File: src/rtl/regfile_dump_if.sv
// Output word stream of the register dump: one indexed 32-bit word per valid/ready transfer.
interface regfile_dump_if;
    logic        out_valid;
    logic        out_ready;
    logic [31:0] out_data;
    logic [4:0]  out_idx;

    modport master (output out_valid, output out_data, output out_idx, input out_ready);
    modport slave  (input out_valid, input out_data, input out_idx, output out_ready);
endinterface

File: src/rtl/regfile_dump.sv
// Walks a 2-read-port register file in ascending pairs and streams every register out with a running XOR.
// Latency: 3 cycles per pair with out_ready high; words are held while out_ready is low.
module regfile_dump #(
    parameter bit SKIP_ZERO = 1'b0
) (
    input  logic                  clk,
    input  logic                  n_rst,
    input  logic                  start,
    output logic [4:0]            rsel1,
    output logic [4:0]            rsel2,
    input  logic [31:0]           rdat1,
    input  logic [31:0]           rdat2,
    regfile_dump_if.master        out,
    output logic                  busy,
    output logic                  done,
    output logic [31:0]           checksum
);

    typedef enum logic [2:0] {IDLE, READ, SEND0, SEND1, DONE} state_t;

    state_t      state, state_nxt;
    logic [4:0]  ptr, ptr_nxt;
    logic [31:0] buf0, buf0_nxt;
    logic [31:0] buf1, buf1_nxt;
    logic [31:0] checksum_nxt;
    logic [4:0]  ptr_p1;
    logic        ptr_last;

    assign ptr_p1   = ptr + 5'd1;
    assign ptr_last = (ptr == 5'd31);

    always_ff @(posedge clk or negedge n_rst) begin
        if (!n_rst) begin
            state    <= IDLE;
            ptr      <= 5'd0;
            buf0     <= 32'd0;
            buf1     <= 32'd0;
            checksum <= 32'd0;
        end else begin
            state    <= state_nxt;
            ptr      <= ptr_nxt;
            buf0     <= buf0_nxt;
            buf1     <= buf1_nxt;
            checksum <= checksum_nxt;
        end
    end

    always_comb begin
        state_nxt     = state;
        ptr_nxt       = ptr;
        buf0_nxt      = buf0;
        buf1_nxt      = buf1;
        checksum_nxt  = checksum;
        rsel1         = 5'd0;
        rsel2         = 5'd0;
        out.out_valid = 1'b0;
        out.out_data  = 32'd0;
        out.out_idx   = 5'd0;

        // Selects stay on the pair being sent so the register file view is stable across the whole pair.
        if (state == READ || state == SEND0 || state == SEND1) begin
            rsel1 = ptr;
            rsel2 = ptr_last ? 5'd0 : ptr_p1;
        end

        case (state)
            IDLE: begin
                if (start) begin
                    state_nxt    = READ;
                    ptr_nxt      = SKIP_ZERO ? 5'd1 : 5'd0;
                    checksum_nxt = 32'd0;
                end
            end
            READ: begin
                buf0_nxt = rdat1;
                if (!ptr_last) begin
                    buf1_nxt = rdat2;
                end
                state_nxt = SEND0;
            end
            SEND0: begin
                out.out_valid = 1'b1;
                out.out_data  = buf0;
                out.out_idx   = ptr;
                if (out.out_ready) begin
                    checksum_nxt = checksum ^ buf0;
                    state_nxt    = ptr_last ? DONE : SEND1;
                end
            end
            SEND1: begin
                out.out_valid = 1'b1;
                out.out_data  = buf1;
                out.out_idx   = ptr_p1;
                if (out.out_ready) begin
                    checksum_nxt = checksum ^ buf1;
                    // The final pair ends at 31; leave ptr alone rather than wrap to 0.
                    if (ptr_p1 == 5'd31) begin
                        state_nxt = DONE;
                    end else begin
                        ptr_nxt   = ptr + 5'd2;
                        state_nxt = READ;
                    end
                end
            end
            DONE: begin
                state_nxt = IDLE;
            end
            default: begin
                state_nxt = IDLE;
            end
        endcase
    end

    assign busy = (state != IDLE);
    assign done = (state == DONE);

endmodule

File: src/flat_wrapper.sv
// flat-port wrapper written by rule: the top's interface ports become plain ports
module regfile_dump_flat 
#(
    parameter bit SKIP_ZERO = 1'b0
)
  (clk, n_rst, start, rsel1, rsel2, rdat1, rdat2, busy, done, checksum, out_out_valid, out_out_data, out_out_idx, out_out_ready);
  regfile_dump_if out_i ();
  input  logic clk;
  input  logic n_rst;
  input  logic start;
  output logic [4:0] rsel1;
  output logic [4:0] rsel2;
  input  logic [31:0] rdat1;
  input  logic [31:0] rdat2;
  output logic busy;
  output logic done;
  output logic [31:0] checksum;
  output wire logic [$bits(out_i.out_valid)-1:0] out_out_valid;
  output wire logic [$bits(out_i.out_data)-1:0] out_out_data;
  output wire logic [$bits(out_i.out_idx)-1:0] out_out_idx;
  input wire logic [$bits(out_i.out_ready)-1:0] out_out_ready;
  assign out_out_valid = out_i.out_valid;
  assign out_out_data = out_i.out_data;
  assign out_out_idx = out_i.out_idx;
  assign out_i.out_ready = out_out_ready;
  regfile_dump #(.SKIP_ZERO(SKIP_ZERO)) u_core (.clk(clk), .n_rst(n_rst), .start(start), .rsel1(rsel1), .rsel2(rsel2), .rdat1(rdat1), .rdat2(rdat2), .out(out_i), .busy(busy), .done(done), .checksum(checksum));
endmodule
File: config.mk
export PLATFORM = asap7
export DESIGN_NAME = regfile_dump_flat
export DESIGN_NICKNAME = d
export VERILOG_FILES = /design/src/rtl/regfile_dump_if.sv /design/src/rtl/regfile_dump.sv /design/src/flat_wrapper.sv
export SDC_FILE = /design/constraint.sdc
export NUM_CORES = 1
export LEC_CHECK = 0
export ABC_AREA = 1
export BUFFER_PORTS_ARGS = -buffer_cell BUFx2_ASAP7_75t_R
export CAP_MARGIN = 20
export CORE_MARGIN = 2
export CORE_UTILIZATION = 61
export CORNER = TC
export DETAILED_ROUTE_END_ITERATION = 6
export PLACE_DENSITY = 0.95
export SLEW_MARGIN = 20
export SYNTH_ARGS = -nofsm -noshare
export SYNTH_HDL_FRONTEND = slang
export SYNTH_SLANG_ARGS = --single-unit
File: constraint.sdc
# times in ps, capacitances in fF
create_clock -name clk -period 540 [get_ports clk]
set_input_delay 54 -clock clk [delete_from_list [all_inputs] [get_ports clk]]
set_output_delay 54 -clock clk [all_outputs]
set_load 1 [all_outputs]
# Yosys cells after proc, flatten, opt, wreduce, memory -nomap -nowiden
# Index checks and enable logic that the tools add are counted.
# classes
addsub	2
mul	0
div_mod_pow	0
order_cmp	0
n_eq_ne	10
shift	0
muxes	20
bitwise_logic	3
reduce_logical	11
# ops
operator	count
32-bit 2-to-1 mux	3
32-bit case mux with 3 select lines	1
32-bit case mux with 2 select lines	1
32-bit bitwise XOR	2
5-bit 2-to-1 mux	6
5-bit case mux with 2 select lines	2
3-bit 2-to-1 mux	5
3-bit case mux with 4 select lines	1
5-bit equality test, second input constant	2
2-bit inequality test, second input constant	4
4-bit AND reduction	2
3-bit by 2-bit equality test with 1-bit output, second input constant	2
3-bit nonzero test	2
5-bit by 1-bit adder with 5-bit output, second input constant	1
5-bit by 2-bit adder with 5-bit output, second input constant	1
3-bit by 1-bit equality test with 1-bit output, second input constant	1
3-bit equality test, second input constant	1
3-bit logical NOT	1
3-bit AND reduction	1
1-bit logical OR	2
2-bit AND reduction	1
2-bit nonzero test	1
2-bit OR reduction	1
1-bit 2-to-1 mux	1
1-bit inverter	1
# totals
ff_bits	104
latch_bits	0
ram_bits	0
romBits	0
inputBits	68
elab_cells	51
mem_count	0

# Logic depth before layout (Yosys ltp)
# Gate-level depths: netlist of run 1.
# logic_depth
depth_word	5
depth_mapped	9

# Worst setup path before layout of run 1
# OpenSTA, ideal clock, no wires.
# synth_path
path_kind	register -> register
from	register u_core.state[2]
to	register u_core.checksum[10]
setup_time_ps	25.2
arrival_ps	231.0
required_time_ps	514.8
path_slack_ps	283.8
path_stages_with_launch	9
path_cell_list	DFFASRHQNx1 > INVx3 > NOR2x2 > INVx1 > AO21x2 > BUFx12f > BUFx12f > NAND2x2 > OAI21x1
# synth_via
elab_chain_cells	3
word_cells_on_any_way	9
# synth_lines
item	line	source
start: declaration	regfile_dump.sv:21	state_t state, state_nxt;
start signal: assignment	regfile_dump.sv:40	state <= state_nxt;
3-bit by 2-bit equality test with 1-bit output or 3-bit logical NOT (tied branches)	regfile_dump.sv:66	case (state)
2-bit inequality test (no line) or 3-bit nonzero test (tied branches)	n/a	
4-bit AND reduction (no line)	n/a	
end signal: assignment	regfile_dump.sv:44	checksum <= checksum_nxt;
end: declaration	regfile_dump.sv:16	output logic [31:0] checksum
# Several ways; a longest one is shown, not always the timed one.
# A chain may end at the register's enable or synchronous reset.

# Worst setup path in the final report of run 1
# layout_path
from	register u_core.state[2]
to	output port out_out_data[10]
# layout_via
elab_chain_cells	2
word_cells_on_any_way	3
# layout_lines
item	line	source
3-bit by 2-bit equality test with 1-bit output	regfile_dump.sv:66	
32-bit case mux with 2 select lines *	regfile_dump.sv:66	
end: declaration	flat_wrapper.sv:19	output wire logic [$bits(out_i.out_data)-1:0] out_out_data;
# Every way passes the cells marked *; elsewhere a longest branch is shown, timed or not.

==> tab_implementation.tex, run 1 <==
\begin{tabular}{lr}
\hline
Metric & Value \\
\hline
\multicolumn{2}{l}{\textbf{Status}} \\
\quad Result of the run & finished, final reports clean \\
\multicolumn{2}{l}{\textbf{Finish}} \\
\quad Ratio of cells with drive above 1 in the final layout & 30.2\% \\
\quad Layout Cell Area excl Fill & 120 um\^{}2 \\
\quad Number of nets in the final layout & 1088 \\
\quad Fillers & 706 \\
\quad Antenna diode instance count & 0 \\
\quad Area delta synth->final & 20.1\% \\
\multicolumn{2}{l}{\textbf{Setup path}} \\
\quad Kind of capture point of the worst setup path & output pin \\
\quad Required time of the critical path & 486 ps \\
\quad Worst-path cell chain & BUFx3, AND3x1, AO32x1, BUFx2 \\
\quad Crit path DAT & 415 ps \\
\quad Startpoint kind of the worst setup timing path & register \\
\quad Setup CP Type & register to output pin \\
\quad Longest individual stage delay on the worst path & 111 ps \\
\quad Slowest CP cell & AND3x1\_ASAP7\_75t\_R \\
\quad Critical-path maximum fanout & 32 \\
\multicolumn{2}{l}{\textbf{Synthesis}} \\
\quad Number of storage elements in the synthesis netlist & 103 \\
\quad Proportion of synthesized chip area in sequential cells & 39.1\% \\
\quad Synth top cells by count & 111 x INVx1\_ASAP7\_75t\_R, 103 x DFFASRHQNx1\_ASAP7\_75t\_R, 70 x OAI21x1\_ASAP7\_75t\_R \\
\quad Largest area contributor in the synthesized netlist & DFFASRHQNx1\_ASAP7\_75t\_R \\
\quad Share of synthesized flip-flops with an asynchronous set or reset & 100\% \\
\quad Most used standard cell by instance count after synthesis & INVx1\_ASAP7\_75t\_R \\
\quad Distinct cell type count of the synthesized netlist & 30 \\
\quad Adder-cell area share of the yosys netlist & 0\% \\
\quad Mapped Cells & 740 \\
\quad Post-synthesis simple-gate area fraction & 17.0\% \\
\quad Total number of yosys warnings & 1 \\
\quad Mean post-synth cell area & 0.135 um\^{}2 \\
\quad Post-synthesis instance area & 99.9 um\^{}2 \\
\quad Xor and xnor fraction of the mapped netlist area & 0.161\% \\
\quad Compound-Gate Fraction of Synth Area & 31.6\% \\
\quad Main combinational cell family by area after synthesis & compound AO/OA/AOI/OAI gates \\
\quad Primary FF master, synth & DFFASRHQNx1\_ASAP7\_75t\_R \\
\quad Largest cells by area after synthesis & DFFASRHQNx1\_ASAP7\_75t\_R 39\%, OAI21x1\_ASAP7\_75t\_R 8.2\%, AOI21x1\_ASAP7\_75t\_R 8.1\% \\
\quad Area share of the largest cell type after synthesis & 39.1\% \\
\multicolumn{2}{l}{\textbf{Detailed routing}} \\
\quad Post-DR vias/cell & 6.86 \\
\quad Routed M3 length & 1130 um \\
\quad Via count of the routed design & 7663 \\
\quad Initial DRC Count & 197 \\
\quad Post-detailed-route count of antenna-violating nets & 0 \\
\quad Uppermost layer routed & M5 \\
\quad TritonRoute pass-1 iters & 4 \\
\quad Number of DRC violations after detailed routing & 0 \\
\quad Average wire per standard cell & 2.00 um \\
\quad Wire length on M4 & 313 um \\
\quad M2 layer wirelength in the final routing & 706 um \\
\quad Drt total wl & 2240 um \\
\multicolumn{2}{l}{\textbf{Floorplan}} \\
\quad Area enclosed by the die boundary & 282 um\^{}2 \\
\quad Area inside the core boundary & 158 um\^{}2 \\
\quad Die Span X & 16.8 um \\
\quad Std-Cell Rows & 46 \\
\quad Die Y & 16.8 um \\
\quad \# IOs & 150 \\
\quad Effective utilization at floorplan & 63.1\% \\
\multicolumn{2}{l}{\textbf{Timing}} \\
\quad Slew @ Worst Pin & 204 ps \\
\quad Final clock skew & 4.89 ps \\
\quad Final setup vio count & 0 \\
\quad Max-slew violations & 0 \\
\quad Timing-limited maximum frequency & 2130 MHz \\
\quad Unrepaired setup endpoints after global routing & false \\
\quad Post-route setup TNS & 0 ps \\
\quad Final critical delay including setup and external delays & 469 ps \\
\quad Worst-case headroom to the max-slew limit & 36.1\% \\
\quad Count of final hold-check violations & 0 \\
\quad Fraction of the cycle the final worst path needs & 86.8\% \\
\multicolumn{2}{l}{\textbf{Clock network}} \\
\quad \# resized after CTS & 0 \\
\quad Number of buffers inserted by post-CTS setup repair & 0 \\
\quad Number of sinks driven by the clock tree & 103 \\
\quad Clock slew seen by the registers of the worst setup and hold paths & 30 ps \\
\quad TritonCTS clock tree & built \\
\quad Clock Latency Late Sink & 68 ps \\
\quad Maximum clock insertion buffer count & 2 \\
\quad Master cell of the clock root buffer & BUFx4\_ASAP7\_75t\_R \\
\quad Number of buffers inserted for hold repair after clock tree synthesis & 28 \\
\quad Clock buffer count from CTS & 9 \\
\quad Total number of H-tree levels & 3 \\
\multicolumn{2}{l}{\textbf{Global route}} \\
\quad GR Overflow Total & 0 \\
\quad Vias in the first global route & 6858 \\
\quad Maximum number of pins on one net before global-route repair & 53 \\
\quad Wire length of the first global-routing pass & 3480 um \\
\quad Total GRT Usage & 9.47\% \\
\multicolumn{2}{l}{\textbf{Power}} \\
\quad Peak supply drop & 0.00451 V \\
\quad P per Cell Area & 12100 nW/um\^{}2 \\
\quad Static leakage power & 80.4 nW \\
\multicolumn{2}{l}{\textbf{Placement}} \\
\quad Gp weighted congestion & 0.575 \\
\quad Detailed placement HPWL & 1620 um \\
\quad Placed inst area & 114 um\^{}2 \\
\quad Input/output buffers & 148 \\
\multicolumn{2}{l}{\textbf{Hold path}} \\
\quad Class of the worst hold path & primary input to register \\
\multicolumn{2}{l}{\textbf{Run}} \\
\quad Total of max-cap violations & 0 \\
\hline
\end{tabular}
placed cells by master, fill, tap and decap left out, types with 2 or more instances in the layout:
cell and n:
AND2x2_ASAP7_75t_R 8, AND3x1_ASAP7_75t_R 8, AND3x4_ASAP7_75t_R 2, AO21x1_ASAP7_75t_R 68
AO32x1_ASAP7_75t_R 32, AOI211x1_ASAP7_75t_R 32, AOI21x1_ASAP7_75t_R 69, BUFx2_ASAP7_75t_R 208
BUFx3_ASAP7_75t_R 6, BUFx4_ASAP7_75t_R 9, BUFx6f_ASAP7_75t_R 5, BUFx8_ASAP7_75t_R 3
DFFASRHQNx1_ASAP7_75t_R 103, INVx1_ASAP7_75t_R 111, INVx2_ASAP7_75t_R 29, INVx3_ASAP7_75t_R 3
NAND2x1_ASAP7_75t_R 46, NAND2x2_ASAP7_75t_R 28, NOR2x1_ASAP7_75t_R 68, NOR2x2_ASAP7_75t_R 2
OAI21x1_ASAP7_75t_R 70, OR3x1_ASAP7_75t_R 2, TIEHIx1_ASAP7_75t_R 103
final cells by class:
type,count,area (um^2),share of cell area (%)
Multi-Input combinational cell,441,48.7,40.6
Sequential cell,103,39.0,32.5
Timing Repair Buffer,220,16.6,13.8
Inverter,141,6.62,5.52
Tie cell,104,4.55,3.79
Tap cell,92,2.68,2.24
Clock buffer,12,1.44,1.20
Clock inverter,4,0.335,0.279
sequential cells by signal, summed over array words and instances, names as in the netlist:
signal / count
u_core.buf1: 32
u_core.state: 3
u_core.buf0: 32
u_core.checksum: 32
u_core.ptr: 4
worst max-delay path: cells and delay by family, from the launching register on:
kind	cells	cell delay, ps
buffers and inverters	2	69
AND/OR/NAND/NOR	1	111
flip-flops	1	109
AO/OA/AOI/OAI	1	49
final timing paths:
path	from	end	slack (ps)	cells after the start
max reg2reg	u_core.state[1]$_DFFE_PN0P_	u_core.checksum[31]$_DFFE_PN0P_	148	6
min in group asynchronous	n_rst	u_core.buf1[2]$_DFFE_PN0P_	5	1
max	u_core.state[2]$_DFFE_PN0P_	out_out_data[10]	71	4
min	rdat2[1]	u_core.buf1[1]$_DFFE_PN0P_	5	2
max in group asynchronous	n_rst	u_core.buf0[18]$_DFFE_PN0P_	412	2
min reg2reg	u_core.ptr[4]$_DFFE_PN0P_	u_core.ptr[4]$_DFFE_PN0P_	61	1
stage by stage:
step / hold slack [ps] / instances / setup WS [ps] / util, % / power (W)
2_1_floorplan: 32.8 / 842 / 284 / - / 0.00121
3_3_place_gp: 63.2 / 1040 / 158 / 71.9 / 0.00130
3_5_place_dp: 62.3 / 1040 / 153 / 71.9 / 0.00132
4_1_cts: 0.00475 / 1084 / 75.5 / 74.3 / 0.00145
5_1_grt: 0.971 / 1117 / 54.2 / 75.8 / 0.00151
6_report: 5.33 / 1117 / 71.2 / 75.8 / 0.00145
power breakdown:
group          switching, W  total [W]  internal [W]
sequential        0.0000984   0.000437      0.000339
clock             0.0000767   0.000129     0.0000523
combinational      0.000544   0.000884      0.000339
logic make-up (layout without fill, tap and decap cells):
family | count (synthesis) | count (layout)
buffers and inverters | 194 | 377
XOR/XNOR | 1 | 1
AND/OR/NAND/NOR | 168 | 168
AO/OA/AOI/OAI | 272 | 272
flip-flops | 103 | 103
other | 2 | 104
routing by layer:
layer  vias to the layer above  GRT usage (%)
M1                        2866              -
M2                        4107           19.1
M3                         586           19.6
M4                         104           4.95
M5                           0           2.46
M6                           0              0
M7                           -              0
Power figures use the tool's default switching activity.
==> run 2: changes to the inputs <==
CORE_MARGIN = 1   (was 2)
CORE_UTILIZATION = 51   (was 61)
PLACE_DENSITY = 0.85   (was 0.95)
clock period = 380 ps   (was 540 ps; I/O delays follow)
==> run 2 against run 1 <==
Cell count grew 8.0%; largest power group unchanged; setup slack lost 54 ps; via count grew 4.7%; die area shrank 9.3%.
==> tab_implementation.tex, run 2 (synthesis results as in run 1) <==
\begin{tabular}{lr}
\hline
Metric & Value \\
\hline
\multicolumn{2}{l}{\textbf{Status}} \\
\quad Result of the run & finished, final reports clean \\
\multicolumn{2}{l}{\textbf{Power}} \\
\quad P per Cell Area & 16700 nW/um\^{}2 (+38\%) \\
\quad Switching part of the total power & 49.0\% (-0.65 points) \\
\quad Combinational power share & 62.3\% (+1.4 points) \\
\quad Peak supply drop & 0.00660 V (+46\%) \\
\quad Clock power frac & 8.5\% (-0.4 points) \\
\quad Internal & 0.00108 W (+47\%) \\
\quad Static leakage power & 87.1 nW (+8.3\%) \\
\quad Net Switching & 0.00103 W (+44\%) \\
\quad Sequential cell fraction of total power & 29.2\% (-1.0 points) \\
\multicolumn{2}{l}{\textbf{Setup path}} \\
\quad Source of the worst register-to-register timing path & u\_core.state[1]\$\_DFFE\_PN0P\_ \\
\quad Required time of the critical path & 342 ps (-144 ps) \\
\quad Kind of cell adding the most delay to the critical path & flip-flops \\
\quad Kind of capture point of the worst setup path & output pin \\
\quad Startpoint kind of the worst setup timing path & register \\
\quad Crit path DAT & 325 ps (-90 ps) \\
\quad Number of buffers and inverters on the critical path & 3 (+1) \\
\quad Worst-path cell chain & INVx2, AND3x1, BUFx3, AO32x1, BUFx2 \\
\quad Capturing point of the worst reg2reg path & u\_core.ptr[1]\$\_DFFE\_PN0P\_ \\
\quad Instance count on the critical path & 5 (+1) \\
\quad Reg2reg path depth & 7 (+1) \\
\quad Longest individual stage delay on the worst path & 99 ps (-13 ps) \\
\quad Register-to-register setup slack & 51 ps (-97 ps) \\
\quad Critical-path maximum fanout & 16 (-50\%) \\
\quad Setup CP Type & register to output pin \\
\quad Slowest CP cell & DFFASRHQNx1\_ASAP7\_75t\_R \\
\multicolumn{2}{l}{\textbf{Finish}} \\
\quad Top library cells by usage in the layout, fill and taps aside & 270 x BUFx2\_ASAP7\_75t\_R, 111 x INVx1\_ASAP7\_75t\_R, 103 x DFFASRHQNx1\_ASAP7\_75t\_R, 103 x TIEHIx1\_ASAP7\_75t\_R, 70 x OAI21x1\_ASAP7\_75t\_R \\
\quad Antenna diode instance count & 0 (unchanged) \\
\quad Post-Layout Cell Count & 1206 (+8.0\%) \\
\quad Area delta synth->final & 26.7\% \\
\quad Fillers & 932 (+32\%) \\
\quad Leading cell type in the layout, fill and taps excluded & BUFx2\_ASAP7\_75t\_R \\
\quad Ratio of cells with drive above 1 in the final layout & 35.2\% (+5.0 points) \\
\quad Largest registers ranked by flip-flop count & u\_core.buf0: 32 flops, u\_core.buf1: 32 flops, u\_core.checksum: 32 flops \\
\quad Number of nets in the final layout & 1167 (+7.3\%) \\
\multicolumn{2}{l}{\textbf{Clock network}} \\
\quad \# resized after CTS & 0 (unchanged) \\
\quad Clock Latency Late Sink & 68 ps (about the same) \\
\quad Maximum clock insertion buffer count & 2 (unchanged) \\
\quad Clock buffer count from CTS & 9 (unchanged) \\
\quad Master cell of the clock root buffer & BUFx4\_ASAP7\_75t\_R \\
\quad TritonCTS clock tree & built \\
\quad Clock slew seen by the registers of the worst setup and hold paths & 30 ps (about the same) \\
\quad Number of sinks driven by the clock tree & 103 (unchanged) \\
\quad Total number of H-tree levels & 3 (unchanged) \\
\multicolumn{2}{l}{\textbf{Timing}} \\
\quad Unrepaired setup endpoints after global routing & false \\
\quad Max-slew violations & 0 (unchanged) \\
\quad Count of final hold-check violations & 0 (unchanged) \\
\quad Final setup vio count & 0 (unchanged) \\
\quad Final critical delay including setup and external delays & 363 ps \\
\quad Post-route setup TNS & 0 ps (unchanged) \\
\quad Worst-case headroom to the max-slew limit & 35.2\% (-0.92 points) \\
\quad Fraction of the cycle the final worst path needs & 95.6\% \\
\quad Slew @ Worst Pin & 207 ps (+2.94 ps) \\
\quad Timing-limited maximum frequency & 2750 MHz \\
\quad Final clock skew & 4.82 ps (-0.0678 ps) \\
\multicolumn{2}{l}{\textbf{Detailed routing}} \\
\quad M2 layer wirelength in the final routing & 723 um (+2.4\%) \\
\quad Routed M3 length & 1110 um (-2.0\%) \\
\quad Number of DRC violations after detailed routing & 0 (unchanged) \\
\quad Wire length on M4 & 243 um (-22\%) \\
\quad Via count of the routed design & 8022 (+4.7\%) \\
\quad Post-detailed-route count of antenna-violating nets & 0 (unchanged) \\
\quad TritonRoute pass-1 iters & 3 (-1) \\
\quad Drt total wl & 2160 um (-3.7\%) \\
\quad Post-DR vias/cell & 6.65 (-3.0\%) \\
\quad Average wire per standard cell & 1.79 um (-11\%) \\
\quad Initial DRC Count & 125 (-37\%) \\
\multicolumn{2}{l}{\textbf{Hold path}} \\
\quad Hold Path Stages & 4 (+2) \\
\quad Hold-critical path endpoint & u\_core.state[0]\$\_DFFE\_PN0P\_ \\
\quad Start point of the worst hold path & out\_out\_ready \\
\quad Class of the worst hold path & primary input to register \\
\multicolumn{2}{l}{\textbf{Global route}} \\
\quad GR Overflow Total & 0 (unchanged) \\
\quad Wire length of the first global-routing pass & 3440 um (-1.1\%) \\
\quad Vias in the first global route & 7356 (+7.3\%) \\
\quad Maximum number of pins on one net before global-route repair & 104 (+96\%) \\
\quad Total GRT Usage & 10.1\% (+0.61 points) \\
\multicolumn{2}{l}{\textbf{Floorplan}} \\
\quad Area inside the core boundary & 192 um\^{}2 (+21\%) \\
\quad \# IOs & 150 (unchanged) \\
\quad Effective utilization at floorplan & 52.1\% (-11 points) \\
\quad Area enclosed by the die boundary & 256 um\^{}2 (-9.3\%) \\
\quad Die Span X & 16.0 um (-4.8\%) \\
\quad Die Y & 16.0 um (-4.8\%) \\
\quad Std-Cell Rows & 51 (+11\%) \\
\multicolumn{2}{l}{\textbf{Run}} \\
\quad Total of max-cap violations & 0 (unchanged) \\
\multicolumn{2}{l}{\textbf{Placement}} \\
\quad Input/output buffers & 148 (unchanged) \\
\quad Gp weighted congestion & 0.564 (-1.9\%) \\
\quad Detailed placement HPWL & 1460 um (-9.6\%) \\
\quad Placed cells & 1061 (+2.0\%) \\
\hline
\end{tabular}
==> run 2: changes by cell type in the layout (fill, tap and decap cells not counted), sizes merged <==
cell / change
BUF: +79
==> run 2: per-layer routing <==
metal	share of wire, %	GRT usage (%)
M7	0	0
M3	51	20.6
M4	11	3.21
M5	3.9	3.41
M2	34	22.0
M6	0	0
==> run 2: tightest hold or removal path, cell delays in order <==
cell and delay (ps):
BUFx2_ASAP7_75t_R 15, INVx1_ASAP7_75t_R 10, NAND2x1_ASAP7_75t_R 17, OAI21x1_ASAP7_75t_R 10
==> run 2: worst max path at each step <==
stage / to / start
after floorplan: u_core.checksum[10]$_DFFE_PN0P_ / u_core.state[2]$_DFFE_PN0P_
after global placement: u_core.ptr[3]$_DFFE_PN0P_ / u_core.state[0]$_DFFE_PN0P_
after detailed placement: u_core.ptr[3]$_DFFE_PN0P_ / u_core.state[0]$_DFFE_PN0P_
after CTS: out_out_data[4] / u_core.state[1]$_DFFE_PN0P_
after global routing: out_out_data[9] / u_core.state[1]$_DFFE_PN0P_
final: out_out_data[11] / u_core.state[1]$_DFFE_PN0P_
==> run 2: final cells by class <==
| type | count | area [um^2] | area share, % |
|---|---|---|---|
| well taps | 102 | 2.97 | 2.35 |
| clock buffers | 12 | 1.37 | 1.08 |
| flip-flops and latches | 103 | 39.0 | 30.9 |
| tie cells | 104 | 4.55 | 3.59 |
| clock inverters | 4 | 0.335 | 0.265 |
| multi-input cells | 441 | 48.7 | 38.5 |
| repair buffers | 299 | 22.9 | 18.1 |
| inverters | 141 | 6.62 | 5.23 |
==> run 2: timing repair <==
action	CTS	global route
hold buffers	81	41
setup buffers	0	7
setup endpoints to repair	0	32
endpoints found under the hold margin	123	44
==> run 2: power groups by stage <==
stage / Combinational, W / Sequential (W) / Clock, W
floorplan: 0.00111 / 0.000603 / 0
global placement: 0.00125 / 0.000627 / 0
detailed placement: 0.00126 / 0.000631 / 0
CTS: 0.00128 / 0.000621 / 0.000183
global route: 0.00138 / 0.000626 / 0.000192
finish: 0.00131 / 0.000617 / 0.000180
==> run 2: metrics by stage <==
stage	cell area [um^2]	total power, W	setup WS [ps]	util (%)	hold WS (ps)
after floorplan	104	0.00172	124	-	16.8
after CTS	123	0.00209	4.33	64.1	0.0737
after global routing	127	0.00220	2.64	66.0	-0.251
after global placement	115	0.00187	63.7	60.1	62.6
after detailed placement	115	0.00189	54.0	60.1	62.8
final	127	0.00211	16.8	66.0	3.87
==> run 3: changes to the inputs <==
PLACE_DENSITY = 0.78   (was 0.85)
SETUP_SLACK_MARGIN = 20.0   (was unset)
==> run 3 against run 2 <==
Flip-flop and latch count unchanged; sequential power down 1%; combinational power about the same; sequential share of layout area up 0.40 points; register-to-register slack better by 15 ps; fmax increased by 5.5%; clock skew rose by 0.45 ps.
==> tab_implementation.tex, run 3 (synthesis results as in run 1) <==
\begin{tabular}{lr}
\hline
Metric & Value \\
\hline
\multicolumn{2}{l}{\textbf{Timing}} \\
\quad Max-slew violations & 0 (unchanged) \\
\quad Final clock skew & 5.27 ps (+0.450 ps) \\
\quad Post-route setup TNS & 0 ps (unchanged) \\
\quad Unrepaired setup endpoints after global routing & false \\
\quad Worst-case headroom to the max-slew limit & 51.4\% (+16 points) \\
\quad Final critical delay including setup and external delays & 344 ps (-18.8 ps) \\
\quad Timing-limited maximum frequency & 2900 MHz (+5.5\%) \\
\quad Final setup vio count & 0 (unchanged) \\
\quad Fraction of the cycle the final worst path needs & 90.6\% (-4.9 points) \\
\quad Count of final hold-check violations & 0 (unchanged) \\
\quad Slew @ Worst Pin & 156 ps (-51.7 ps) \\
\multicolumn{2}{l}{\textbf{Status}} \\
\quad Result of the run & finished, final reports clean \\
\multicolumn{2}{l}{\textbf{Power}} \\
\quad Switching part of the total power & 49.2\% (+0.27 points) \\
\quad Sequential cell fraction of total power & 29.4\% (+0.2 points) \\
\quad Overall power consumption & 0.00207 W (-1.8\%) \\
\quad Peak supply drop & 0.00621 V (-5.9\%) \\
\quad Internal & 0.00105 W (-2.3\%) \\
\quad Net Switching & 0.00102 W (-1.3\%) \\
\quad Combinational power share & 62.2\% (about the same) \\
\quad Static leakage power & 85.6 nW (-1.7\%) \\
\quad Clock power frac & 8.4\% (about the same) \\
\quad P per Cell Area & 16600 nW/um\^{}2 (-0.52\%) \\
\multicolumn{2}{l}{\textbf{Hold path}} \\
\quad Hold-critical path endpoint & u\_core.buf0[2]\$\_DFFE\_PN0P\_ \\
\quad Start point of the worst hold path & rdat1[2] \\
\quad Hold Path Stages & 3 (-1) \\
\quad Class of the worst hold path & primary input to register \\
\multicolumn{2}{l}{\textbf{Finish}} \\
\quad Antenna diode instance count & 0 (unchanged) \\
\quad Fillers & 998 (+7.1\%) \\
\quad Reg area & 39.0 um\^{}2 (unchanged) \\
\quad Layout Cell Area excl Fill & 125 um\^{}2 (-1.3\%) \\
\quad Leading cell type in the layout, fill and taps excluded & BUFx2\_ASAP7\_75t\_R \\
\quad Multi-input logic area & 48.7 um\^{}2 (unchanged) \\
\quad Area delta synth->final & 25.0\% \\
\quad Number of nets in the final layout & 1143 (-2.1\%) \\
\quad Top library cells by usage in the layout, fill and taps aside & 249 x BUFx2\_ASAP7\_75t\_R, 111 x INVx1\_ASAP7\_75t\_R, 103 x DFFASRHQNx1\_ASAP7\_75t\_R, 103 x TIEHIx1\_ASAP7\_75t\_R, 70 x OAI21x1\_ASAP7\_75t\_R \\
\quad Ratio of cells with drive above 1 in the final layout & 33.8\% (-1.4 points) \\
\quad Largest registers ranked by flip-flop count & u\_core.buf0: 32 flops, u\_core.buf1: 32 flops, u\_core.checksum: 32 flops \\
\multicolumn{2}{l}{\textbf{Placement}} \\
\quad Gp weighted congestion & 0.550 (-2.5\%) \\
\quad Input/output buffers & 148 (unchanged) \\
\quad Placed inst area & 115 um\^{}2 (-0.48\%) \\
\quad Detailed placement HPWL & 1410 um (-3.5\%) \\
\multicolumn{2}{l}{\textbf{Global route}} \\
\quad Maximum number of pins on one net before global-route repair & 82 (-21\%) \\
\quad Vias in the first global route & 7050 (-4.2\%) \\
\quad Total GRT Usage & 9.91\% (-0.16 points) \\
\quad Wire length of the first global-routing pass & 3390 um (-1.5\%) \\
\quad GR Overflow Total & 0 (unchanged) \\
\multicolumn{2}{l}{\textbf{Run}} \\
\quad Total of max-cap violations & 0 (unchanged) \\
\multicolumn{2}{l}{\textbf{Detailed routing}} \\
\quad Post-DR vias/cell & 6.46 (-2.9\%) \\
\quad Average wire per standard cell & 1.78 um (-0.29\%) \\
\quad Via count of the routed design & 7636 (-4.8\%) \\
\quad Post-detailed-route count of antenna-violating nets & 0 (unchanged) \\
\quad Number of DRC violations after detailed routing & 0 (unchanged) \\
\quad Initial DRC Count & 137 (+9.6\%) \\
\quad TritonRoute pass-1 iters & 4 (+1) \\
\quad Drt total wl & 2110 um (-2.3\%) \\
\multicolumn{2}{l}{\textbf{Clock network}} \\
\quad Maximum clock insertion buffer count & 2 (unchanged) \\
\quad TritonCTS clock tree & built \\
\quad Number of sinks driven by the clock tree & 103 (unchanged) \\
\quad Master cell of the clock root buffer & BUFx4\_ASAP7\_75t\_R \\
\quad Clock buffer count from CTS & 9 (unchanged) \\
\quad Total number of H-tree levels & 3 (unchanged) \\
\quad Clock slew seen by the registers of the worst setup and hold paths & 31 ps (about the same) \\
\quad Clock Latency Late Sink & 68 ps (about the same) \\
\multicolumn{2}{l}{\textbf{Setup path}} \\
\quad Longest individual stage delay on the worst path & 59 ps (-40 ps) \\
\quad Capturing point of the worst reg2reg path & u\_core.checksum[20]\$\_DFFE\_PN0P\_ \\
\quad Source of the worst register-to-register timing path & u\_core.state[0]\$\_DFFE\_PN0P\_ \\
\quad Number of buffers and inverters on the critical path & 4 (+1) \\
\quad Crit path top cell by count & BUFx3\_ASAP7\_75t\_R \\
\quad Startpoint kind of the worst setup timing path & register \\
\quad Crit path DAT & 306 ps (-19 ps) \\
\quad Worst-path cell chain & BUFx3, BUFx6f, AND3x1, BUFx3, AO32x1, BUFx2 \\
\quad Register-to-register setup slack & 66 ps (+15 ps) \\
\quad Slowest CP cell & DFFASRHQNx1\_ASAP7\_75t\_R \\
\quad Kind of capture point of the worst setup path & output pin \\
\quad Required time of the critical path & 342 ps (about the same) \\
\quad Kind of cell adding the most delay to the critical path & buffers and inverters \\
\quad Critical-path maximum fanout & 18 (+2) \\
\quad Setup CP Type & register to output pin \\
\quad Reg2reg path depth & 8 (+1) \\
\multicolumn{2}{l}{\textbf{Floorplan}} \\
\quad Die Y & 16.0 um (unchanged) \\
\quad \# IOs & 150 (unchanged) \\
\quad Area enclosed by the die boundary & 256 um\^{}2 (unchanged) \\
\quad Area inside the core boundary & 192 um\^{}2 (unchanged) \\
\quad Std-Cell Rows & 51 (unchanged) \\
\quad Die Span X & 16.0 um (unchanged) \\
\quad Effective utilization at floorplan & 52.1\% (unchanged) \\
\hline
\end{tabular}
[run 3: through the flow]
| step | utilization [%] | worst slack, ps | hold WS [ps] | std cells |
|---|---|---|---|---|
| 2_1_floorplan | - | 124 | 16.8 | 842 |
| 3_3_place_gp | 59.8 | 61.8 | 47.2 | 1056 |
| 3_5_place_dp | 59.8 | 58.7 | 47.3 | 1056 |
| 4_1_cts | 64.2 | 21.2 | 0.00575 | 1160 |
| 5_1_grt | 65.1 | 24.0 | 0.155 | 1182 |
| 6_report | 65.1 | 35.6 | 3.21 | 1182 |
[run 3: metal layers]
| metal | part of all wire, % | wire length, um | track usage, % |
|---|---|---|---|
| M3 | 48 | 1020 | 19.5 |
| M2 | 37 | 776 | 23.2 |
| M4 | 10 | 221 | 3.18 |
| M5 | 4.3 | 90 | 2.81 |
| M6 | 0 | 0 | 0 |
| M7 | 0 | 0 | 0 |
[run 3: area by class of cell]
class | instances | share of cell area, %
Sequential cell | 103 | 31.3
Clock inverter | 6 | 0.572
Tap cell | 102 | 2.38
Inverter | 141 | 5.30
Clock buffer | 10 | 0.899
Timing Repair Buffer | 275 | 16.9
Tie cell | 104 | 3.64
Multi-Input combinational cell | 441 | 39.0
[run 3: worst register-to-register path: cells and delay by family, from the launching register on]
| kind | cells | stage delay (ps) |
|---|---|---|
| AND/OR/NAND/NOR | 3 | 59 |
| AO/OA/AOI/OAI | 2 | 48 |
| buffers and inverters | 3 | 114 |
| flip-flops | 1 | 76 |
[run 3: repair_timing]
action                     4_1_cts  5_1_grt
hold endpoints to repair        87       24
pin swaps                        0        0
gates cloned                     0        0
setup buffers                    8        0
setup endpoints to repair       33       33
hold buffers                    80       22
resized for setup                0        4
[run 3: how the worst max path moves through the flow]
stage | from | to | cells after the start
after detailed placement | u_core.state[1]$_DFFE_PN0P_ | u_core.checksum[20]$_DFFE_PN0P_ | 6
after floorplan | u_core.state[2]$_DFFE_PN0P_ | u_core.checksum[10]$_DFFE_PN0P_ | 8
after CTS | u_core.state[2]$_DFFE_PN0P_ | out_out_data[26] | 6
after global routing | u_core.state[2]$_DFFE_PN0P_ | out_out_data[14] | 6
final | u_core.state[2]$_DFFE_PN0P_ | out_out_data[15] | 6
after global placement | u_core.state[1]$_DFFE_PN0P_ | u_core.checksum[19]$_DFFE_PN0P_ | 6
[run 3: power by group through the flow]
stage               registers, W  logic (W)  clock network, W
floorplan               0.000603    0.00111                 0
global placement        0.000627    0.00124                 0
detailed placement      0.000629    0.00125                 0
CTS                     0.000608    0.00129          0.000177
global route            0.000616    0.00136          0.000185
finish                  0.000608    0.00129          0.000175
